This design was run with a modified .lib file in place of the original IHP SG13G2 PDK's. Gate delays, capacitances and power were changed (see the excerpt below), so these are not the results of the original IHP SG13G2. The PDK's .lef, .gds and wire RC files are unchanged.

==> src/rtl/time_set_controller.sv <==
// Time-set sequencer: captures live time, edits hours then minutes, commits with a load strobe.
// Define TIMEOUT_EN to abandon an idle edit after TIMEOUT_CYCLES with a one-cycle abort strobe.
module time_set_controller #(
  parameter int BLINK_HALF     = 25_000_000,
  parameter int TIMEOUT_CYCLES = 500_000_000,
  parameter int CNT_W          = 29
) (
  input  logic       clk,
  input  logic       reset,
  input  logic       mode_tick,
  input  logic       up_tick,
  input  logic       down_tick,
  input  logic [4:0] cur_hours,
  input  logic [5:0] cur_minutes,
  output logic       set_active,
  output logic [4:0] hours_out,
  output logic [5:0] minutes_out,
  output logic       load_pulse,
  output logic       blank_hours,
  output logic       blank_minutes,
  output logic       abort_pulse
);

  if (BLINK_HALF < 2 || TIMEOUT_CYCLES < 2) begin : g_param_chk
    $error("BLINK_HALF and TIMEOUT_CYCLES must be >= 2");
  end

  typedef enum logic [1:0] {
    RUN     = 2'd0,
    SET_HR  = 2'd1,
    SET_MIN = 2'd2,
    COMMIT  = 2'd3
  } state_e;

  state_e           state_q, state_d;
  logic [4:0]       hours_q, hours_d;
  logic [5:0]       minutes_q, minutes_d;
  logic [CNT_W-1:0] blink_q, blink_d;
  logic             phase_q, phase_d;
  logic             set_active_q, set_active_d;
  logic             load_q, load_d;
  logic             blank_h_q, blank_h_d;
  logic             blank_m_q, blank_m_d;
  logic             abort_q, abort_d;
  logic             adj;
  logic             in_set;
  logic             timeout;
`ifdef TIMEOUT_EN
  logic [CNT_W-1:0] idle_q, idle_d;
`endif

  always_comb begin
    state_d   = state_q;
    hours_d   = hours_q;
    minutes_d = minutes_q;
    blink_d   = '0;
    phase_d   = 1'b0;
    abort_d   = 1'b0;
    timeout   = 1'b0;
    adj       = up_tick ^ down_tick;
    in_set    = (state_q == SET_HR) || (state_q == SET_MIN);
`ifdef TIMEOUT_EN
    idle_d = '0;
    if (in_set && !mode_tick && !up_tick && !down_tick) begin
      if (idle_q == CNT_W'(TIMEOUT_CYCLES - 1)) timeout = 1'b1;
      else idle_d = idle_q + CNT_W'(1);
    end
`endif
    unique case (state_q)
      RUN: begin
        if (mode_tick) begin
          state_d   = SET_HR;
          hours_d   = cur_hours;
          minutes_d = cur_minutes;
        end
      end
      SET_HR: begin
        if (mode_tick) begin
          state_d = SET_MIN;
        end else if (timeout) begin
          state_d = RUN;
          abort_d = 1'b1;
        end else if (adj) begin
          if (up_tick)
            hours_d = (hours_q == 5'd23) ? 5'd0 : hours_q + 5'd1;
          else
            hours_d = (hours_q == 5'd0) ? 5'd23 : hours_q - 5'd1;
        end
      end
      SET_MIN: begin
        if (mode_tick) begin
          state_d = COMMIT;
        end else if (timeout) begin
          state_d = RUN;
          abort_d = 1'b1;
        end else if (adj) begin
          if (up_tick)
            minutes_d = (minutes_q == 6'd59) ? 6'd0 : minutes_q + 6'd1;
          else
            minutes_d = (minutes_q == 6'd0) ? 6'd59 : minutes_q - 6'd1;
        end
      end
      COMMIT: state_d = RUN;
      default: state_d = RUN;
    endcase

    // Blink restarts (shown) on entry and on every accepted edit
    if (in_set && !mode_tick && !timeout && !adj) begin
      if (blink_q == CNT_W'(BLINK_HALF - 1)) begin
        blink_d = '0;
        phase_d = ~phase_q;
      end else begin
        blink_d = blink_q + CNT_W'(1);
        phase_d = phase_q;
      end
    end

    set_active_d = (state_d != RUN);
    load_d       = (state_d == COMMIT);
    blank_h_d    = (state_d == SET_HR) && phase_d;
    blank_m_d    = (state_d == SET_MIN) && phase_d;
  end

  always_ff @(posedge clk) begin
    if (reset) begin
      state_q      <= RUN;
      hours_q      <= '0;
      minutes_q    <= '0;
      blink_q      <= '0;
      phase_q      <= 1'b0;
      set_active_q <= 1'b0;
      load_q       <= 1'b0;
      blank_h_q    <= 1'b0;
      blank_m_q    <= 1'b0;
      abort_q      <= 1'b0;
`ifdef TIMEOUT_EN
      idle_q       <= '0;
`endif
    end else begin
      state_q      <= state_d;
      hours_q      <= hours_d;
      minutes_q    <= minutes_d;
      blink_q      <= blink_d;
      phase_q      <= phase_d;
      set_active_q <= set_active_d;
      load_q       <= load_d;
      blank_h_q    <= blank_h_d;
      blank_m_q    <= blank_m_d;
      abort_q      <= abort_d;
`ifdef TIMEOUT_EN
      idle_q       <= idle_d;
`endif
    end
  end

  assign set_active    = set_active_q;
  assign hours_out     = hours_q;
  assign minutes_out   = minutes_q;
  assign load_pulse    = load_q;
  assign blank_hours   = blank_h_q;
  assign blank_minutes = blank_m_q;
  assign abort_pulse   = abort_q;

endmodule
==> config.mk <==
export PLATFORM = ihp-sg13g2
export DESIGN_NAME = time_set_controller
export DESIGN_NICKNAME = d
export VERILOG_FILES = /design/src/rtl/time_set_controller.sv
export SDC_FILE = /design/constraint.sdc
export NUM_CORES = 1
export LEC_CHECK = 0
export BUFFER_PORTS_ARGS = -buffer_cell sg13g2_buf_4
export CORE_MARGIN = 25
export CORE_UTILIZATION = 35
export CTS_CLUSTER_SIZE = 7
export DETAILED_ROUTE_END_ITERATION = 8
export LIB_FILES = /design/modified/sg13g2_stdcell_typ_1p20V_25C.lib
export PLACE_DENSITY = 0.55
export SYNTH_ARGS = -nofsm -noshare
export SYNTH_HDL_FRONTEND = slang
export SYNTH_SLANG_ARGS = --single-unit
==> constraint.sdc <==
create_clock -name clk -period 2 [get_ports clk]
set_clock_uncertainty 0.2 [all_clocks]
set_input_delay 0.3 -clock clk [delete_from_list [all_inputs] [get_ports clk]]
set_output_delay 0.3 -clock clk [all_outputs]
set_load 0.005 [all_outputs]
==> ihp-sg13g2_excerpts/config.mk <==
# From ihp-sg13g2/config.mk (excerpt)
# A value set with ?= is a default, which the design's own settings replace.
export DONT_USE_CELLS += \
sg13g2_lgcp_1 \
sg13g2_sighold \
sg13g2_slgcp_1 \
sg13g2_dfrbp_2
export IO_PLACER_V ?= Metal2
export IO_PLACER_H ?= Metal3
export MIN_ROUTING_LAYER    ?= Metal2
export MAX_ROUTING_LAYER    ?= Metal5
==> ihp-sg13g2_excerpts/tech.lef <==
# From ihp-sg13g2/lef/sg13g2_tech.lef (excerpt)
LAYER Metal2
  TYPE ROUTING ;
  DIRECTION VERTICAL ;
  PITCH 0.48 ;
  WIDTH 0.20 ;
END Metal2
LAYER Metal3
  TYPE ROUTING ;
  DIRECTION HORIZONTAL ;
  PITCH 0.42 ;
  WIDTH 0.20 ;
END Metal3
LAYER Metal4
  TYPE ROUTING ;
  DIRECTION VERTICAL ;
  PITCH 0.48 ;
  WIDTH 0.20 ;
END Metal4
LAYER Metal5
  TYPE ROUTING ;
  DIRECTION HORIZONTAL ;
  PITCH 0.42 ;
  WIDTH 0.20 ;
END Metal5
# From ihp-sg13g2/lef/sg13g2_stdcell.lef (excerpt)
SITE CoreSite
  CLASS CORE ;
  SIZE 0.48 BY 3.78 ;
END CoreSite
==> ihp-sg13g2_excerpts/setRC.tcl <==
# From ihp-sg13g2/setRC.tcl (excerpt)
# kohm/um and pF/um, for estimates until the routed wires are extracted.
set_layer_rc -layer Metal2 -resistance 2.53519E-03 -capacitance 1.69121E-04
set_layer_rc -layer Metal3 -resistance 1.54329E-03 -capacitance 1.82832E-04
set_layer_rc -layer Metal4 -resistance 6.31424E-04 -capacitance 1.66454E-04
set_layer_rc -layer Metal5 -resistance 6.84051E-04 -capacitance 8.57431E-05
set_wire_rc -signal -resistance 2.07259E-03 -capacitance 1.73072E-04
set_wire_rc -clock -resistance 2.48603E-03 -capacitance 1.44812E-04
==> ihp-sg13g2_excerpts/modified/cells.lib <==
/* modified .lib: these are not the original PDK's values */
/* An excerpt, not the whole library; the values are the modified ones that the flow read. Cells:
   for some kinds of gate, the type with the most total area after synthesis of run 1. It also
   covers part of the worst setup path after synthesis of run 1. Some of that path's arcs have their
   delay table, with only the index points near the path's slews and loads. Where several tables fit
   an arc's edges, the slowest sets its delay; tables that set no delay on this path are left out.
   Further tables are examples, with their first few index points only. Everything else is left out.
   */
/* /design/modified/sg13g2_stdcell_typ_1p20V_25C.lib (modified) */
library (sg13g2_stdcell_typ_1p20V_25C) {
  delay_model : table_lookup;
  capacitive_load_unit (1,pf);
  leakage_power_unit : "1pW";
  time_unit : "1ns";
  voltage_unit : "1V";
  nom_voltage : 1.2;
  power_lut_template (POWER_7x7ds1) {
    variable_1 : input_transition_time;
    variable_2 : total_output_net_capacitance;
  }
  lu_table_template (TIMING_DELAY_7x7ds1) {
    variable_1 : input_net_transition;
    variable_2 : total_output_net_capacitance;
  }
  power_lut_template (passive_POWER_7x1ds1) {
    variable_1 : input_transition_time;
  }
  cell (sg13g2_a21o_1) {
    area : 12.7008;
    pin (X) {
      direction : "output";
      function : "((A1*A2)+B1)";
      max_capacitance : 0.3;
      timing () {
        related_pin : "A1";
        timing_sense : positive_unate;
        timing_type : combinational;
        when : "!B1";
        cell_rise (TIMING_DELAY_7x7ds1) {
          index_1 ("0.0186, 0.0966");
          index_2 ("0.001, 0.0234");
          values ( \
            "0.079961, 0.149945", \
            "0.115477, 0.185584" \
          );
        }
      }
    }
    pin (A1) {
      direction : "input";
      capacitance : 0.00364156;
      rise_capacitance : 0.00363137;
      fall_capacitance : 0.00365175;
    }
    pin (A2) {
      direction : "input";
      capacitance : 0.00376184;
      rise_capacitance : 0.00382086;
      fall_capacitance : 0.0037028;
    }
    pin (B1) {
      direction : "input";
      capacitance : 0.00352638;
      rise_capacitance : 0.00361259;
      fall_capacitance : 0.0034402;
    }
  }
  cell (sg13g2_a21oi_1) {
    area : 9.072;
    cell_leakage_power : 66.3967;
    pin (Y) {
      direction : "output";
      function : "!((A1*A2)+B1)";
      max_capacitance : 0.3;
      timing () {
        related_pin : "A1";
        timing_sense : negative_unate;
        timing_type : combinational;
        cell_fall (TIMING_DELAY_7x7ds1) {
          index_1 ("0.0186, 0.0966");
          index_2 ("0.001, 0.0234, 0.039");
          values ( \
            "0.0390923, 0.132934, 0.19632", \
            "0.0679463, 0.174524, 0.238482" \
          );
        }
      }
    }
    pin (A1) {
      direction : "input";
      capacitance : 0.00403865;
      rise_capacitance : 0.00400113;
      fall_capacitance : 0.00407617;
    }
    pin (A2) {
      direction : "input";
      capacitance : 0.00408632;
      rise_capacitance : 0.0041484;
      fall_capacitance : 0.00402423;
    }
    pin (B1) {
      direction : "input";
      capacitance : 0.00385691;
      rise_capacitance : 0.00395139;
      fall_capacitance : 0.00376244;
    }
  }
  cell (sg13g2_and4_1) {
    area : 14.5152;
    cell_leakage_power : 63.8018;
    pin (X) {
      direction : "output";
      function : "(A*B*C*D)";
      max_capacitance : 0.3;
      timing () {
        related_pin : "A";
        timing_sense : positive_unate;
        timing_type : combinational;
        cell_rise (TIMING_DELAY_7x7ds1) {
          index_1 ("0.0186, 0.0966, 0.174");
          index_2 ("0.001, 0.0234, 0.039");
          values ( \
            "0.0705455, 0.121923, 0.150175", \
            "0.0891932, 0.140996, 0.169198", \
            "0.104423, 0.156795, 0.185185" \
          );
        }
      }
    }
    pin (A) {
      direction : "input";
      capacitance : 0.0031044;
      rise_capacitance : 0.00308688;
      fall_capacitance : 0.00312191;
    }
    pin (B) {
      direction : "input";
      capacitance : 0.00326948;
      rise_capacitance : 0.00331464;
      fall_capacitance : 0.00322432;
    }
    pin (C) {
      direction : "input";
      capacitance : 0.00326346;
      rise_capacitance : 0.00332081;
      fall_capacitance : 0.00320611;
    }
    pin (D) {
      direction : "input";
      capacitance : 0.00327389;
      rise_capacitance : 0.0033436;
      fall_capacitance : 0.00320416;
    }
  }
  cell (sg13g2_buf_1) {
    area : 7.2576;
    cell_leakage_power : 38.6109;
    pin (X) {
      direction : "output";
      function : "A";
      max_capacitance : 0.3;
      timing () {
        related_pin : "A";
        timing_sense : positive_unate;
        timing_type : combinational;
        cell_rise (TIMING_DELAY_7x7ds1) {
          index_1 ("0.0186, 0.0966, 0.174");
          index_2 ("0.001, 0.0234");
          values ( \
            "0.0308146, 0.0714953", \
            "0.0514441, 0.0925214", \
            "0.0643486, 0.105883" \
          );
        }
      }
    }
    pin (A) {
      direction : "input";
      capacitance : 0.00330455;
      rise_capacitance : 0.00334739;
      fall_capacitance : 0.00326171;
    }
  }
  cell (sg13g2_dfrbpq_1) {
    area : 48.9888;
    cell_leakage_power : 209.312;
    pin (Q) {
      direction : "output";
      function : "IQ";
      max_capacitance : 0.3;
      timing () {
        related_pin : "CLK";
        timing_sense : non_unate;
        timing_type : rising_edge;
        cell_rise (TIMING_DELAY_7x7ds1) {
          index_1 ("0.0186, 0.0966");
          index_2 ("0.001, 0.0234, 0.039");
          values ( \
            "0.151623, 0.214909, 0.256926", \
            "0.188067, 0.251911, 0.29404" \
          );
        }
      }
    }
    pin (CLK) {
      direction : "input";
      capacitance : 0.00299125;
      rise_capacitance : 0.0032069;
      fall_capacitance : 0.00273967;
      internal_power () {
        rise_power (passive_POWER_7x1ds1) {
          index_1 ("0.0186, 0.0966");
          values ( \
            "0.0125934, 0.012153" \
          );
        }
      }
    }
    pin (D) {
      direction : "input";
      capacitance : 0.00153319;
      rise_capacitance : 0.00152229;
      fall_capacitance : 0.0015441;
    }
    pin (RESET_B) {
      direction : "input";
      capacitance : 0.00549359;
      rise_capacitance : 0.00550432;
      fall_capacitance : 0.00548465;
    }
    ff (IQ,IQN) {
      clear : "RESET_B'";
      clocked_on : "CLK";
      next_state : "D";
    }
  }
  cell (sg13g2_inv_1) {
    area : 5.4432;
    cell_leakage_power : 38.432;
    pin (Y) {
      direction : "output";
      function : "!(A)";
      max_capacitance : 0.3;
      timing () {
        related_pin : "A";
        timing_sense : negative_unate;
        timing_type : combinational;
        cell_rise (TIMING_DELAY_7x7ds1) {
          index_1 ("0.0186, 0.0966, 0.174");
          index_2 ("0.001, 0.0234, 0.039");
          values ( \
            "0.0170687, 0.0704644, 0.106354", \
            "0.0330617, 0.105725, 0.143044", \
            "0.0410512, 0.133655, 0.175327" \
          );
        }
      }
    }
    pin (A) {
      direction : "input";
      capacitance : 0.00398576;
      rise_capacitance : 0.00405769;
      fall_capacitance : 0.00391384;
    }
  }
  cell (sg13g2_nand3_1) {
    area : 9.072;
    cell_leakage_power : 41.8487;
    pin (Y) {
      direction : "output";
      function : "!(A*B*C)";
      max_capacitance : 0.3;
    }
    pin (A) {
      direction : "input";
      capacitance : 0.00311015;
      rise_capacitance : 0.003149;
      fall_capacitance : 0.0030713;
    }
    pin (B) {
      direction : "input";
      capacitance : 0.00325025;
      rise_capacitance : 0.0033641;
      fall_capacitance : 0.0031364;
    }
    pin (C) {
      direction : "input";
      capacitance : 0.0032175;
      rise_capacitance : 0.00334827;
      fall_capacitance : 0.00308674;
    }
  }
  cell (sg13g2_nand4_1) {
    area : 10.8864;
    pin (Y) {
      direction : "output";
      function : "!(A*B*C*D)";
      max_capacitance : 0.3;
      timing () {
        related_pin : "A";
        timing_sense : negative_unate;
        timing_type : combinational;
        cell_fall (TIMING_DELAY_7x7ds1) {
          index_1 ("0.0966, 0.174, 0.3294");
          index_2 ("0.001, 0.0234");
          values ( \
            "0.0649614, 0.210211", \
            "0.0793283, 0.236141", \
            "0.0998907, 0.283003" \
          );
        }
      }
    }
    pin (A) {
      direction : "input";
      capacitance : 0.00310071;
      rise_capacitance : 0.00313467;
      fall_capacitance : 0.00306675;
    }
    pin (B) {
      direction : "input";
      capacitance : 0.00325117;
      rise_capacitance : 0.00335554;
      fall_capacitance : 0.00314679;
    }
    pin (C) {
      direction : "input";
      capacitance : 0.0032714;
      rise_capacitance : 0.00338949;
      fall_capacitance : 0.0031533;
    }
    pin (D) {
      direction : "input";
      capacitance : 0.00323929;
      rise_capacitance : 0.00337097;
      fall_capacitance : 0.00310761;
    }
  }
  cell (sg13g2_nor2_1) {
    area : 7.2576;
    cell_leakage_power : 32.3402;
    pin (Y) {
      direction : "output";
      function : "!(A+B)";
      max_capacitance : 0.3;
      internal_power () {
        related_pin : "B";
        rise_power (POWER_7x7ds1) {
          index_1 ("0.0186, 0.0966");
          index_2 ("0.001, 0.0234, 0.039");
          values ( \
            "0.00218997, 0.00259958, 0.00260204", \
            "0.00210819, 0.00235125, 0.00238608" \
          );
        }
      }
    }
    pin (A) {
      direction : "input";
      capacitance : 0.00422655;
      rise_capacitance : 0.00418693;
      fall_capacitance : 0.00426616;
    }
    pin (B) {
      direction : "input";
      capacitance : 0.00405749;
      rise_capacitance : 0.00415995;
      fall_capacitance : 0.00395502;
    }
  }
  cell (sg13g2_nor4_2) {
    area : 21.7728;
    pin (Y) {
      direction : "output";
      function : "!(A+B+C+D)";
      max_capacitance : 0.6;
      timing () {
        related_pin : "B";
        timing_sense : negative_unate;
        timing_type : combinational;
        cell_rise (TIMING_DELAY_7x7ds1) {
          index_1 ("0.0186, 0.0966");
          index_2 ("0.001, 0.0468, 0.078");
          values ( \
            "0.0563931, 0.202041, 0.299833", \
            "0.0698392, 0.216191, 0.314179" \
          );
        }
      }
    }
    pin (A) {
      direction : "input";
      capacitance : 0.00800484;
      rise_capacitance : 0.00791237;
      fall_capacitance : 0.00809731;
    }
    pin (B) {
      direction : "input";
      capacitance : 0.00794685;
      rise_capacitance : 0.00792274;
      fall_capacitance : 0.00797096;
    }
    pin (C) {
      direction : "input";
      capacitance : 0.00788416;
      rise_capacitance : 0.00792321;
      fall_capacitance : 0.00784512;
    }
    pin (D) {
      direction : "input";
      capacitance : 0.00769222;
      rise_capacitance : 0.00794897;
      fall_capacitance : 0.00743547;
    }
  }
  cell (sg13g2_o21ai_1) {
    area : 9.072;
    cell_leakage_power : 59.5208;
    pin (Y) {
      direction : "output";
      function : "!((A1+A2)*B1)";
      max_capacitance : 0.3;
      timing () {
        related_pin : "A1";
        timing_sense : negative_unate;
        timing_type : combinational;
        cell_rise (TIMING_DELAY_7x7ds1) {
          index_1 ("0.0186, 0.0966");
          index_2 ("0.001, 0.0234, 0.039");
          values ( \
            "0.0447838, 0.14983, 0.221759", \
            "0.0638834, 0.171541, 0.24366" \
          );
        }
      }
    }
    pin (A1) {
      direction : "input";
      capacitance : 0.00424815;
      rise_capacitance : 0.00436487;
      fall_capacitance : 0.00413144;
    }
    pin (A2) {
      direction : "input";
      capacitance : 0.00420916;
      rise_capacitance : 0.0044447;
      fall_capacitance : 0.00397361;
    }
    pin (B1) {
      direction : "input";
      capacitance : 0.00404413;
      rise_capacitance : 0.00415752;
      fall_capacitance : 0.00393075;
    }
  }
  cell (sg13g2_or3_1) {
    area : 12.7008;
    cell_leakage_power : 57.3038;
    pin (X) {
      direction : "output";
      function : "(A+B+C)";
      max_capacitance : 0.3;
    }
    pin (A) {
      direction : "input";
      capacitance : 0.00329467;
      rise_capacitance : 0.00330811;
      fall_capacitance : 0.00328125;
    }
    pin (B) {
      direction : "input";
      capacitance : 0.00321009;
      rise_capacitance : 0.00325676;
      fall_capacitance : 0.00316342;
    }
    pin (C) {
      direction : "input";
      capacitance : 0.00305191;
      rise_capacitance : 0.00317423;
      fall_capacitance : 0.00292961;
    }
  }
  cell (sg13g2_or3_2) {
    area : 14.5152;
    pin (X) {
      direction : "output";
      function : "(A+B+C)";
      max_capacitance : 0.6;
      timing () {
        related_pin : "B";
        timing_sense : positive_unate;
        timing_type : combinational;
        cell_fall (TIMING_DELAY_7x7ds1) {
          index_1 ("0.0966, 0.174, 0.3294, 0.6408");
          index_2 ("0.001, 0.0468, 0.078");
          values ( \
            "0.19095, 0.282222, 0.323342", \
            "0.214567, 0.306466, 0.347586", \
            "0.253358, 0.348234, 0.390093", \
            "0.3108, 0.411926, 0.454646" \
          );
        }
      }
    }
    pin (A) {
      direction : "input";
      capacitance : 0.00328383;
      rise_capacitance : 0.00329435;
      fall_capacitance : 0.00327329;
    }
    pin (B) {
      direction : "input";
      capacitance : 0.00320236;
      rise_capacitance : 0.00324654;
      fall_capacitance : 0.00315817;
    }
    pin (C) {
      direction : "input";
      capacitance : 0.00304382;
      rise_capacitance : 0.00316865;
      fall_capacitance : 0.00291899;
    }
  }
  cell (sg13g2_tiehi) {
    area : 7.2576;
    cell_leakage_power : 23.2264;
    pin (L_HI) {
      direction : "output";
      function : "1";
    }
  }
  cell (sg13g2_xor2_1) {
    area : 14.5152;
    cell_leakage_power : 70.2305;
    pin (X) {
      direction : "output";
      function : "(A^B)";
      max_capacitance : 0.3;
      timing () {
        related_pin : "A";
        timing_sense : non_unate;
        timing_type : combinational;
        cell_rise (TIMING_DELAY_7x7ds1) {
          index_1 ("0.0186, 0.0966");
          index_2 ("0.001, 0.0234, 0.039");
          values ( \
            "0.0334739, 0.10868, 0.160189", \
            "0.0497836, 0.127547, 0.179223" \
          );
        }
      }
      internal_power () {
        related_pin : "B";
        rise_power (POWER_7x7ds1) {
          index_1 ("0.0186, 0.0966, 0.174");
          index_2 ("0.001, 0.0234, 0.039");
          values ( \
            "0.00497244, 0.00467945, 0.00452797", \
            "0.0044848, 0.00444595, 0.00434809", \
            "0.00437588, 0.0043907, 0.00431888" \
          );
        }
      }
    }
    pin (A) {
      direction : "input";
      capacitance : 0.00591763;
      rise_capacitance : 0.00598806;
      fall_capacitance : 0.00584719;
    }
    pin (B) {
      direction : "input";
      capacitance : 0.00528968;
      rise_capacitance : 0.00537327;
      fall_capacitance : 0.00520608;
    }
  }
}
The following results are with the modified .lib, not the original.
======== After elaboration in Yosys (flattened, before gate mapping) ========
Index checks and enable logic that the tools add are counted.
storage, ports and cells
  bits of input ports ..................... 16
  flip-flop bits (word level) ............. 47
  output and inout port bits .............. 16
  word-level logic and storage cells ...... 67
operators by class
  equal/unequal tests ..................... 14
  add/sub/neg operators ................... 5
  bitwise operators ....................... 3
  mux-type cells .......................... 20
  reductions and logical operators ........ 16
operator list
  kind                                               count
  2-to-1 mux 6 bit                                   6
  2-to-1 mux 5 bit                                   6
  adder 29 x 1 -> 29 bit (second input constant)     1
  == test 29 x 25 -> 1 bit (second input constant)   1
  case mux 6 bit (2 select lines)                    1
  inequality test 2 bit (second input constant)      5
  case mux 5 bit (2 select lines)                    1
  == test 2 bit (second input constant)              4
  case mux 2 bit (4 select lines)                    1
  AND reduction 4 bit                                2
  adder 6 x 1 -> 6 bit (second input constant)       1
  == test 6 bit (second input constant)              1
  zero test 6 bit                                    1
  2-to-1 mux 2 bit                                   3
  nonzero test 2 bit                                 3
  subtractor 6 x 1 -> 6 bit (second input constant)  1
  adder 5 x 1 -> 5 bit (second input constant)       1
  == test 5 bit (second input constant)              1
  zero test 5 bit                                    1
  subtractor 5 x 1 -> 5 bit (second input constant)  1
  == test 2 x 1 -> 1 bit (second input constant)     2
  logical AND 1 bit                                  4
  OR reduction 3 bit                                 1
  zero test 1 bit                                    2
  5 further kinds                                    7

======== Depth between registers and ports, before layout ========
Gate-level depths: netlist of run 1.
  depth in word-level cells ............... 6
  gate-level depth with buffers ........... 7
  mapped depth without buffers ............ 5

======== Least setup slack after synthesis of run 1 ========
No wires, ideal clock.
  path kind ............................... reg2reg
  start ................................... register blink_q[0]
  end ..................................... register blink_q[28]
  data required time ...................... 1.681 ns
  path buffers ............................ 0
  arrival time ............................ 0.908 ns
  setup slack ............................. 0.773 ns
  cell stages (with the launch flop) ...... 6
  period minus slack after synthesis ...... 1.227 ns
  library setup time ...................... 0.119 ns
  cells stage by stage .................... dfrbpq_1 nand4_1 or3_2 nor4_2 a21o_1 a21oi_1
on the way
  longest elaborated chain between the ends .. 2
  elaborated cells between the ends (all ways) .. 3
  those cells by class .................... add/sub (1); eq/ne (1); reduce/logical (1)
RTL lines
  element                                                         RTL line  source
  from (decl)                                                     38        logic [CNT_W-1:0] blink_q, blink_d;
  from (signal assigned)                                          143       blink_q <= blink_d;
  branches (longest 2 deep; another with adder 29 x 1 -> 29 bit)  --
Parallel ways; which one is timed is not known.
A chain may end at the register's enable or synchronous reset.

======== Worst setup path after layout of run 1 ========
  start ................................... register state_q[0]
  end ..................................... register blink_q[23]
on the way
  longest elaborated chain between the ends .. 6
  elaborated cells between the ends (all ways) .. 7
  those cells by class .................... eq/ne (2); bitwise (1); reduce/logical (4)
RTL lines
  element                                                  RTL line  source
  from (decl)                                              35        state_e state_q, state_d;
  from (signal assigned)                                   140       state_q <= state_d;
  == test 2 x 1 -> 1 bit or == test 2 bit (tied branches)  61        in_set = (state_q == SET_HR) || (state_q == SET_MIN);
  logical OR 1 bit (*)                                     61
  logical AND 1 bit (*) (2 in series)                      108       if (in_set && !mode_tick && !timeout && !adj) begin
  NOT 1 bit (no line) (*)                                  --
  OR reduction 3 bit (no line) (*)                         --
Every way passes the cells marked *; elsewhere a longest branch is shown, timed or not.

======== Use of the excerpt's cells after synthesis of run 1 ========
instances and area
  library cell                   count  total area (µm²)
  dfrbpq_1                       47     2302.5
  nor2_1                         44     319.3
  xor2_1                         16     232.2
  nand3_1                        24     217.7
  a21oi_1                        19     172.4
  o21ai_1                        17     154.2
  nand4_1                        13     141.5
  and4_1                         5      72.6
  inv_1                          13     70.8
  buf_1                          9      65.3
  a21o_1                         4      50.8
  or3_1                          4      50.8
  nor4_2                         1      21.8
  or3_2                          1      14.5
  tiehi                          1      7.3
  types not in the excerpt (16)  93     999.6
  total                          311    4893.3

======== Slew, load and delay along the worst setup path after synthesis of run 1 ========
No wires, ideal clock.
start of the path
  path kind ............................... reg2reg
  clock arrival at the launching flip-flop .. 0.0000 ns
arcs
  library cell  timing arc  edges       input slew (ns)  fanout  load capacitance (pF)  cell delay (ns)  output arrival (ns)
  dfrbpq_1      CLK->Q      rise->rise  0.0000           6       0.0225                 0.2037           0.2037
  nand4_1       A->Y        rise->fall  0.0968           4       0.0185                 0.1787           0.3824
  or3_2         B->X        fall->fall  0.1843           4       0.0206                 0.2565           0.6389
  nor4_2        B->Y        fall->rise  0.0704           3       0.0123                 0.1012           0.7402
  a21o_1        A1->X       rise->rise  0.0885           1       0.0040                 0.1212           0.8613
  a21oi_1       A1->Y       rise->fall  0.0332           1       0.0015                 0.0468           0.9082
end of the path
  arrival time ............................ 0.9082 ns
  data required time ...................... 1.6814 ns
  setup slack ............................. 0.7732 ns

The following results are with the modified .lib, not the original.
==> results.sh, run 1 <==
export IMPL_cts_resized=0
export IMPL_min_path_cells=2
export IMPL_grt_overflow_total=0
export IMPL_max_cap_violations=0
export IMPL_cts_setup_buffers=0
export IMPL_drive_gt1_share_pct=10.7
export IMPL_area_delta_synth_final_pct=19.3
export IMPL_netlist_area_um2=4890
export IMPL_crit_chain="buf_1 -> nor2b_1 -> o21ai_1 -> or2_1 -> buf_1 -> a21oi_1"
export IMPL_nets=420
export IMPL_report_final_hold_viol_count=0
export IMPL_numCtsBuffers=9
export IMPL_die_extent_in_x_um=168
export IMPL_yosysTopAreaCellShare_pct=47.1
export IMPL_route_detailed_drc=0
export IMPL_gr_usage_all_layers_pct=4.39
export IMPL_setup_worst_path_end_class="register"
export IMPL_fanout_violations=0
export IMPL_finalMaxSlewViolations=0
export IMPL_drt_iter0_drc=203
export IMPL_place_congestion=0.487
export IMPL_io_buffers=30
export IMPL_floorplan_die_area_um2=28300
export IMPL_synth_main_ff_cell="sg13g2_dfrbpq_1"
export IMPL_setup_repair_after_global_routing_missed_its_margin="false"
export IMPL_final_period_utilization_pct=70.3
export IMPL_maximum_number_of_pins_on_one_net_before_global_route_repair=9
export IMPL_ios=32
export IMPL_ctsLongestPathBuffers=2
export IMPL_synth_ff_latch_count=47
export IMPL_yosys_warnings=1
export IMPL_yosys_cell_types_count=31
export IMPL_pre_cts_ws_ps=585
export IMPL_worstPathMaxFanout=8
export IMPL_timing_critical_path_arrival_ps=1230
export IMPL_floorplan_initialDensity_pct=36.7
export IMPL_synth_largest_area_cell="sg13g2_dfrbpq_1"
export IMPL_p_leak_nw=194
export IMPL_totalWireLength_um=8610
export IMPL_hp_class="register to register"
export IMPL_timing_critical_path_slowest_stage_cell="sg13g2_or2_1"
export IMPL_outcome="finished, final reports clean"
export IMPL_row_count=30
export IMPL_vias=2299
export IMPL_dp_cells=393
export IMPL_critPathMostFrequentCell="sg13g2_buf_1"
export IMPL_synth_top_cells_by_area="sg13g2_dfrbpq_1, sg13g2_nor2_1, sg13g2_xor2_1"
export IMPL_detail_route_first_pass_iterations=4
export IMPL_postCtsHoldBufs=0
export IMPL_critPathMaxStageDelay_ps=240
export IMPL_slew_worst_pin_ps=341
export IMPL_htreeDepth=3
export IMPL_reg2reg_depth=6
export IMPL_wire_length_of_the_first_global_routing_pass_um=14300
export IMPL_timing_critical_path_required_ps=1820
export IMPL_die_y_um=168
export IMPL_detailed_place_hpwl_um=6650
export IMPL_post_drt_wl_per_cell_um=21.4
export IMPL_totalNegativeSetupSlack_ps=0
export IMPL_clock_tree_from_tritoncts="built"
export IMPL_syn_inst=311
export IMPL_max_clock_freq_mhz=711
export IMPL_power_per_cell_area_nw_per_um2=367
export IMPL_vias_per_cell=5.70
export IMPL_worst_ir_drop_vdd_v=0.00450
export IMPL_antenna_found_initial=0
export IMPL_placeableCoreArea_um2=13300
export IMPL_seq_area_frac_synth_pct=47.1
export IMPL_worst_setup_path_type="register to register"
export IMPL_num_tap_cells=0
export IMPL_setup_violations=0
export IMPL_postRouteAntennaNets=0
export IMPL_syn_mean_instance_area_um2=15.7
export IMPL_post_route_min_period_ps=1410
export IMPL_clkTransAtPathRegs_ps=30
export IMPL_worst_setup_sp_type="register"
export IMPL_clk_insertion_delay_late_ps=150
export IMPL_slew_headroom_pct=86.4
export IMPL_layoutNonFillerInstCount=403
export IMPL_cts_root_buf="sg13g2_buf_4"
export IMPL_insertedDiodeCount=0
export IMPL_clock_sinks=47
export IMPL_vias_in_the_first_global_route=2373
export IMPL_timing_final_ws_setup_ps=594
[cell usage in the layout (no fill, tap or decap), drive strengths merged]
master | Yosys | layout
buf | 12 | 58
dfrbpq | 47 | 47
tiehi | 1 | 47
nor2 | 44 | 44
nand3 | 24 | 24
a21oi | 19 | 19
nor3 | 19 | 19
o21ai | 17 | 17
xor2 | 16 | 16
xnor2 | 15 | 15
inv | 13 | 13
nand4 | 13 | 13
nor4 | 11 | 11
nand2 | 9 | 9
nand2b | 8 | 8
a221oi | 7 | 7
and2 | 5 | 5
and4 | 5 | 5
or3 | 5 | 5
a21o | 4 | 4
and3 | 4 | 4
or2 | 4 | 4
a22oi | 3 | 3
nor2b | 3 | 3
nand3b | 2 | 2
tielo | 1 | 1
[power by group]
part           switching [mW]  internal, mW  total [mW]
sequential             0.0230          1.49        1.51
clock                   0.224         0.202       0.426
combinational           0.118        0.0905       0.208
total                   0.365          1.78        2.14
[per-layer routing]
metal   wire, µm  GRT usage [%]
Metal2      4600           11.0
Metal3      3890           6.97
Metal4       121              0
Metal5         0              0
[through the flow]
stage               power, mW  hold WS [ps]  utilization [%]  cell area (µm²)
floorplan                1.64          50.9                -             5230
global placement         1.73          65.0             42.7             5700
detailed placement       1.73          64.4             42.7             5700
CTS                      2.17          73.6             43.8             5840
global route             2.23          89.8             43.8             5840
finish                   2.14          70.0             43.8             5840
[path summary, 6_finish.rpt]
path,from,endpoint,slack (ps)
worst min-delay path,hours_out[1],hours_out[1],70
worst max register to register,state_q[0],blink_q[23],590
worst max-delay path,state_q[0],blink_q[23],590
worst min register to register,hours_out[1],hours_out[1],70
[cells in the mapped netlist, types with 3 or more instances]
cell type        count
sg13g2_a21oi_1      19
sg13g2_and4_1        5
sg13g2_nand2b_1      8
sg13g2_nand4_1      13
sg13g2_a221oi_1      7
sg13g2_or2_1         3
sg13g2_a22oi_1       3
sg13g2_xor2_1       16
sg13g2_nand2_1       9
sg13g2_nor2b_1       3
sg13g2_nor4_1       10
sg13g2_inv_1        13
sg13g2_and2_1        5
sg13g2_o21ai_1      17
sg13g2_nor2_1       44
sg13g2_nand3_1      24
sg13g2_xnor2_1      15
sg13g2_dfrbpq_1     47
sg13g2_buf_2         3
sg13g2_nor3_1       18
sg13g2_or3_1         4
sg13g2_a21o_1        4
sg13g2_and3_1        4
sg13g2_buf_1         9
[logic make-up (layout without fill, tap and decap cells)]
kind of cell,count (synthesis),after routing,share of synthesized area [%]
AOI/OAI and AO/OA,50,50,10.5
DFF,47,47,47.1
xor gates and xnor gates,31,31,9.20
other,2,48,0.297
buffers and inverters,25,71,3.34
and+or+nand+nor,156,156,29.7
[sequential cells by signal, indices dropped and copies added, names as in the netlist]
name           count
blank_hours        1
blank_minutes      1
blink_q           29
hours_out          5
load_pulse         1
minutes_out        6
phase_q            1
set_active         1
state_q            2
[critical path, delay by kind of cell (launching register included)]
family | cells | cell delay [ps]
AND/OR/NAND/NOR | 2 | 420
buffers and inverters | 2 | 230
flip-flops | 1 | 190
AO/OA/AOI/OAI | 2 | 240
[final cells by class]
type	instances	area, µm²
Inverter	13	70.8
Tie cell	48	348
Multi-Input combinational cell	237	2410
Fill cell	848	7500
Clock buffer	10	138
Timing Repair Buffer	48	566
Sequential cell	47	2300
Note: power is estimated with default switching activity, not from simulation.
==> inputs of run 2 (changes only) <==
- ABC_AREA: not set -> 1
- clock period: 2 -> 1.4 ns (I/O delays scaled with it)
The following results are with the modified .lib, not the original.
==> run 2 against run 1 <==
  * Flip-flop and latch count unchanged
  * Critical path type unchanged
  * Largest cell class is now registers
  * Die area decreased by 4.4%
  * Largest power group unchanged
  * Worst hold slack got worse by 65 ps
==> results.sh, run 2 <==
export IMPL_io_buffers=30
export IMPL_antenna_found_initial=0
export IMPL_synth_largest_area_cell="sg13g2_dfrbpq_1"
export IMPL_synth_simple_gate_area_share_pct=29.8
export IMPL_insertedDiodeCount=0
export IMPL_finalMaxSlewViolations=0
export IMPL_muxShareOfSynthArea_pct=0
export IMPL_drt_iter0_drc=110
export IMPL_synth_top_cells_by_area="sg13g2_dfrbpq_1, sg13g2_nor2_1, sg13g2_nor3_1"
export IMPL_seq_area_frac_synth_pct=50.2
export IMPL_synthXorXnorAreaFrac_pct=4.75
export IMPL_detail_route_first_pass_iterations=4
export IMPL_worst_setup_sp_type="register"
export IMPL_p_int_mw=2.61
export IMPL_layoutNonFillerInstCount=437
export IMPL_metal4_wire_len_um=100
export IMPL_fill_cell_count=793
export IMPL_synth_ff_latch_count=47
export IMPL_power_total_mw=3.15
export IMPL_vias_in_the_first_global_route=2261
export IMPL_postCtsHoldBufs=0
export IMPL_row_count=29
export IMPL_place_congestion=0.493
export IMPL_hp_start="reset"
export IMPL_setup_violations=0
export IMPL_max_clock_freq_mhz=723
export IMPL_totalWireLength_um=7950
export IMPL_maximum_number_of_pins_on_one_net_before_global_route_repair=9
export IMPL_cts_root_buf="sg13g2_buf_4"
export IMPL_wl_metal3_um=3580
export IMPL_postRouteAntennaNets=0
export IMPL_die_y_um=164
export IMPL_combinational_family_with_the_most_area_after_synthesis="simple AND/OR/NAND/NOR gates"
export IMPL_gr_usage_all_layers_pct=4.24
export IMPL_yosysTopAreaCellShare_pct=50.2
export IMPL_post_drt_wl_per_cell_um=18.2
export IMPL_die_extent_in_x_um=164
export IMPL_ios=32
export IMPL_crit_path_start="blink_q[3]"
export IMPL_grt_overflow_total=0
export IMPL_hp_class="primary input to register"
export IMPL_ys_top_cells_by_count="sg13g2_nor2_1, sg13g2_inv_1, sg13g2_dfrbpq_1, sg13g2_nor3_1, sg13g2_a21oi_1"
export IMPL_htreeDepth=3
export IMPL_area_delta_synth_final_pct=26.3
export IMPL_floorplan_initialDensity_pct=36.8
export IMPL_crit_reg2reg_launch="blink_q[3]"
export IMPL_setup_repair_after_global_routing_missed_its_margin="true"
export IMPL_post_synthesis_compound_gate_area_fraction_pct=8.34
export IMPL_timing_critical_path_required_ps=1230
export IMPL_maxUsedRoutingLayer="Metal4"
export IMPL_rrSetupSlack_ps=20
export IMPL_power_share_sequential_pct=68.7
export IMPL_slew_headroom_pct=92.7
export IMPL_p_leak_nw=174
export IMPL_clock_sinks=47
export IMPL_ctsLongestPathBuffers=2
export IMPL_outcome="finished, final reports clean"
export IMPL_vias_per_cell=5.02
export IMPL_p_sw_share_pct=17.2
export IMPL_p_switching_mw=0.543
export IMPL_fanout_violations=0
export IMPL_max_cap_violations=0
export IMPL_setup_worst_path_end_class="register"
export IMPL_final_common_cell="sg13g2_nor2_1"
export IMPL_numCtsBuffers=9
export IMPL_num_tap_cells=0
export IMPL_nets=448
export IMPL_worst_setup_path_type="register to register"
export IMPL_placeableCoreArea_um2=12500
export IMPL_post_synth_top_count_cell="sg13g2_nor2_1"
export IMPL_worstPathMaxFanout=4
export IMPL_clock_tree_from_tritoncts="built"
export IMPL_syn_inst=318
export IMPL_slew_worst_pin_ps=182
export IMPL_post_route_metal2_wirelength_um=4260
export IMPL_vias=2195
export IMPL_syn_mean_instance_area_um2=14.4
export IMPL_power_per_cell_area_nw_per_um2=543
export IMPL_detailed_place_area_um2=5530
export IMPL_clk_insertion_delay_late_ps=150
export IMPL_detailed_place_hpwl_um=6240
export IMPL_synth_main_ff_cell="sg13g2_dfrbpq_1"
export IMPL_largest_register_ffs=29
export IMPL_clockPowerShare_pct=21.8
export IMPL_netlist_area_um2=4590
export IMPL_final_period_utilization_pct=98.8
export IMPL_p_comb_share_pct=9.5
export IMPL_mostFrequentLayoutCells="sg13g2_nor2_1, sg13g2_tiehi, sg13g2_inv_1, sg13g2_dfrbpq_1"
export IMPL_timing_critical_path_arrival_ps=1220
export IMPL_worst_ir_drop_vdd_v=0.00543
export IMPL_yosys_cell_types_count=24
export IMPL_design_area_um2=5790
export IMPL_top_register="blink_q"
export IMPL_wire_length_of_the_first_global_routing_pass_um=13000
export IMPL_report_final_hold_viol_count=0
export IMPL_final_core_util_pct=46.5
export IMPL_clkTransAtPathRegs_ps=30
export IMPL_dp_cells=416
export IMPL_totalNegativeSetupSlack_ps=0
export IMPL_yosys_warnings=1
export IMPL_drive_gt1_share_pct=14.0
export IMPL_floorplan_die_area_um2=27100
export IMPL_post_route_min_period_ps=1380
export IMPL_route_detailed_drc=0
[run 2: cell type report]
type                            count  area (µm²)  share of cell area (%)
Tie cell                           48         348                    6.01
Timing Repair Buffer               61         670                    11.6
Inverter                           50         283                    4.89
Multi-Input combinational cell    215        2000                    34.5
Clock buffer                       16         181                    3.13
Sequential cell                    47        2310                    39.9
[run 2: metrics by stage]
step                hold WS (ps)  setup slack, ps
floorplan                   27.4             -201
global placement            46.4             30.3
detailed placement          53.2            0.896
CTS                         1.23             4.90
global route                1.18            -87.2
finish                      5.36             16.4
[run 2: critical path: stages, from the launching register on]
cell             delay, ps
sg13g2_dfrbpq_2        190
sg13g2_inv_2            30
sg13g2_nor4_2           80
sg13g2_nand3_1         100
sg13g2_nor4_2           70
sg13g2_nand3_1         100
sg13g2_nor3_2           70
sg13g2_nand3_1         100
sg13g2_nor3_2           60
sg13g2_nand3_1          70
sg13g2_buf_4            60
sg13g2_buf_2            50
sg13g2_inv_4            20
sg13g2_nor2_2           20
sg13g2_nor3_2           40
[run 2: power by group through the flow]
stage          Sequential (mW)  Combinational, mW  Clock, mW
4_1_cts                   2.16              0.300      0.727
2_1_floorplan             2.17              0.179          0
3_3_place_gp              2.18              0.296          0
6_report                  2.16              0.298      0.687
3_5_place_dp              2.18              0.299          0
5_1_grt                   2.16              0.339      0.776
[run 2: timing repair]
action / CTS / global route
setup endpoints to repair: 2 / 10
pin swaps: 0 / 3
setup buffers: 2 / 6
resized for setup: 2 / 10
[run 2: final timing paths]
path                      end  depth (start not counted)
setup / recovery  blink_q[24]                         14
hold / removal        phase_q                          3
setup reg to reg  blink_q[24]                         14
hold reg to reg   blink_q[14]                          2
[run 2: per-layer routing]
metal | vias up | track usage (%)
Metal3 | 20 | 7.02
Metal1 | 1260 | -
Metal4 | 0 | 0
Metal5 | - | 0
Metal2 | 915 | 10.3
[run 2: cells by family after synthesis]
kind of cell | Yosys count
and+or+nand+nor | 161
buffers and inverters | 54
DFF | 47
AOI/OAI and AO/OA | 39
xor gates and xnor gates | 15
other | 2
==> inputs of run 3 (changes only) <==
- ABC_AREA: 1 -> not set
The following results are with the modified .lib, not the original.
==> run 3 against run 2 <==
  * Largest cell class is now multi-input combinational cells
  * Clock power shrank 11%
  * Final cell count shrank 5.0%
  * First-iteration DRC count increased by 39%
  * Utilization shrank 1.9 points
  * Highest routed layer unchanged
  * Sequential power barely moved
  * Clock-buffer cell count fell by 6
  * Combinational power about the same
  * Register-to-register slack better by 90 ps
  * Setup slack better by 94 ps
  * Critical path type unchanged
==> results.sh, run 3 (synthesized netlist as in run 1, its figures left out) <==
export IMPL_outcome="finished, final reports clean"
export IMPL_timing_critical_path_arrival_ps=1120
export IMPL_die_y_um=168
export IMPL_io_buffers=30
export IMPL_postRouteAntennaNets=0
export IMPL_timing_critical_path_buf_inv=1
export IMPL_timing_critical_path_required_ps=1230
export IMPL_worst_setup_path_type="register to register"
export IMPL_slew_worst_pin_ps=212
export IMPL_placeableCoreArea_um2=13300
export IMPL_totalNegativeSetupSlack_ps=0
export IMPL_die_extent_in_x_um=168
export IMPL_p_leak_nw=192
export IMPL_numCtsBuffers=9
export IMPL_cts_root_buf="sg13g2_buf_4"
export IMPL_clock_tree_from_tritoncts="built"
export IMPL_clkTransAtPathRegs_ps=30
export IMPL_area_delta_synth_final_pct=21.4
export IMPL_grt_overflow_total=0
export IMPL_gr_usage_all_layers_pct=4.43
export IMPL_cpLargestDelayFamily="simple AND/OR/NAND/NOR gates"
export IMPL_setup_violations=0
export IMPL_cp_num_cells=6
export IMPL_insertedDiodeCount=0
export IMPL_detail_route_first_pass_iterations=4
export IMPL_setup_worst_path_end_class="register"
export IMPL_post_drt_wl_per_cell_um=21.1
export IMPL_maximum_number_of_pins_on_one_net_before_global_route_repair=9
export IMPL_detailed_place_hpwl_um=6820
export IMPL_nets=432
export IMPL_worst_ir_drop_vdd_v=0.00399
export IMPL_finalHoldWorstSlack_ps=54.7
export IMPL_max_cap_violations=0
export IMPL_drive_gt1_share_pct=11.1
export IMPL_vias_in_the_first_global_route=2443
export IMPL_design_area_um2=5940
export IMPL_report_final_hold_viol_count=0
export IMPL_fanout_violations=0
export IMPL_post_route_min_period_ps=1290
export IMPL_cts_setup_buffers=0
export IMPL_worstPathMaxFanout=8
export IMPL_ios=32
export IMPL_route_detailed_drc=0
export IMPL_drt_iter0_drc=153
export IMPL_timing_critical_path_slowest_stage_cell="sg13g2_dfrbpq_1"
export IMPL_reg2reg_depth=6
export IMPL_power_per_cell_area_nw_per_um2=518
export IMPL_clock_sinks=47
export IMPL_htreeDepth=3
export IMPL_vias_per_cell=5.60
export IMPL_crit_chain="and3_1 -> nand4_1 -> nor4_1 -> or2_2 -> buf_2 -> a21oi_1"
export IMPL_floorplan_initialDensity_pct=36.7
export IMPL_slew_headroom_pct=91.6
export IMPL_final_period_utilization_pct=92.1
export IMPL_setup_repair_after_global_routing_missed_its_margin="false"
export IMPL_num_tap_cells=0
export IMPL_antenna_found_initial=0
export IMPL_floorplan_die_area_um2=28300
export IMPL_fill_cell_count=838
export IMPL_worst_setup_sp_type="register"
export IMPL_min_path_cells=3
export IMPL_place_congestion=0.489
export IMPL_max_clock_freq_mhz=776
export IMPL_ctsLongestPathBuffers=2
export IMPL_finalMaxSlewViolations=0
export IMPL_dp_cells=404
export IMPL_critPathMaxStageDelay_ps=220
export IMPL_mostFrequentLayoutCells="sg13g2_dfrbpq_1, sg13g2_tiehi, sg13g2_nor2_1, sg13g2_buf_4, sg13g2_buf_1"
export IMPL_layoutNonFillerInstCount=415
export IMPL_hp_class="primary input to register"
export IMPL_vias=2326
export IMPL_clk_insertion_delay_late_ps=150
export IMPL_largest_register_ffs=29
export IMPL_totalWireLength_um=8770
export IMPL_wire_length_of_the_first_global_routing_pass_um=14700
export IMPL_row_count=30
export IMPL_top_register="blink_q"
export IMPL_detailed_place_area_um2=5780
==> run 3: cell count changes in the layout (fill, tap and decap cells not counted), sizes merged, moves of 9 or more <==
cell / change
inv: -37
nor3: -28
nor2: -26
nand3: +17
xor2: +16
nand2: -11
nand4: +11
o21ai: +9
==> run 3: repair_timing <==
action	4_1_cts	5_1_grt
setup endpoints to repair	0	2
endpoints found under the hold margin	2	0
hold buffers	1	0
gates resized for setup	0	1
==> run 3: worst reg2reg max path, delay by kind of cell (launching register included) <==
family	cells	stage delay [ps]
simple gates	4	620
compound gates	1	40
flops	1	220
buf+inv	1	100
==> run 3: cell type report <==
cell class                 count  area, µm²  share of cell area [%]
clock buffer                  10        138                    2.32
inverter                      13       70.8                    1.19
multi-input combinational    237       2410                    40.7
sequential                    47       2300                    38.8
tie                           48        348                    5.86
timing repair buffer          60        666                    11.2
==> run 3: path summary, 6_finish.rpt <==
| check | startpoint | slack, ps | to |
|---|---|---|---|
| max | blink_q[18] | 110 | blink_q[17] |
| min | mode_tick | 50 | load_pulse |
| max reg2reg | blink_q[18] | 110 | blink_q[17] |
| min reg2reg | blink_q[20] | 70 | blink_q[20] |
==> run 3: power breakdown <==
group	internal (mW)	switching (mW)
Clock	0.288	0.324
Combinational	0.135	0.165
Sequential	2.13	0.0376
Total	2.55	0.526
==> run 3: stage by stage <==
step / total power [mW] / worst slack [ps] / util (%)
floorplan: 2.35 / 173 / -
global placement: 2.48 / 110 / 43.4
detailed placement: 2.48 / 89.9 / 43.4
CTS: 3.11 / 67.1 / 44.5
global route: 3.19 / 29.2 / 44.5
finish: 3.08 / 111 / 44.5
==> run 3: layer usage <==
| metal | track usage [%] | up-vias | wire length (µm) |
|---|---|---|---|
| Metal1 | - | 1296 | - |
| Metal2 | 10.8 | 1002 | 4710 |
| Metal3 | 7.26 | 28 | 3940 |
| Metal4 | 0 | 0 | 120 |
| Metal5 | 0 | - | 0 |
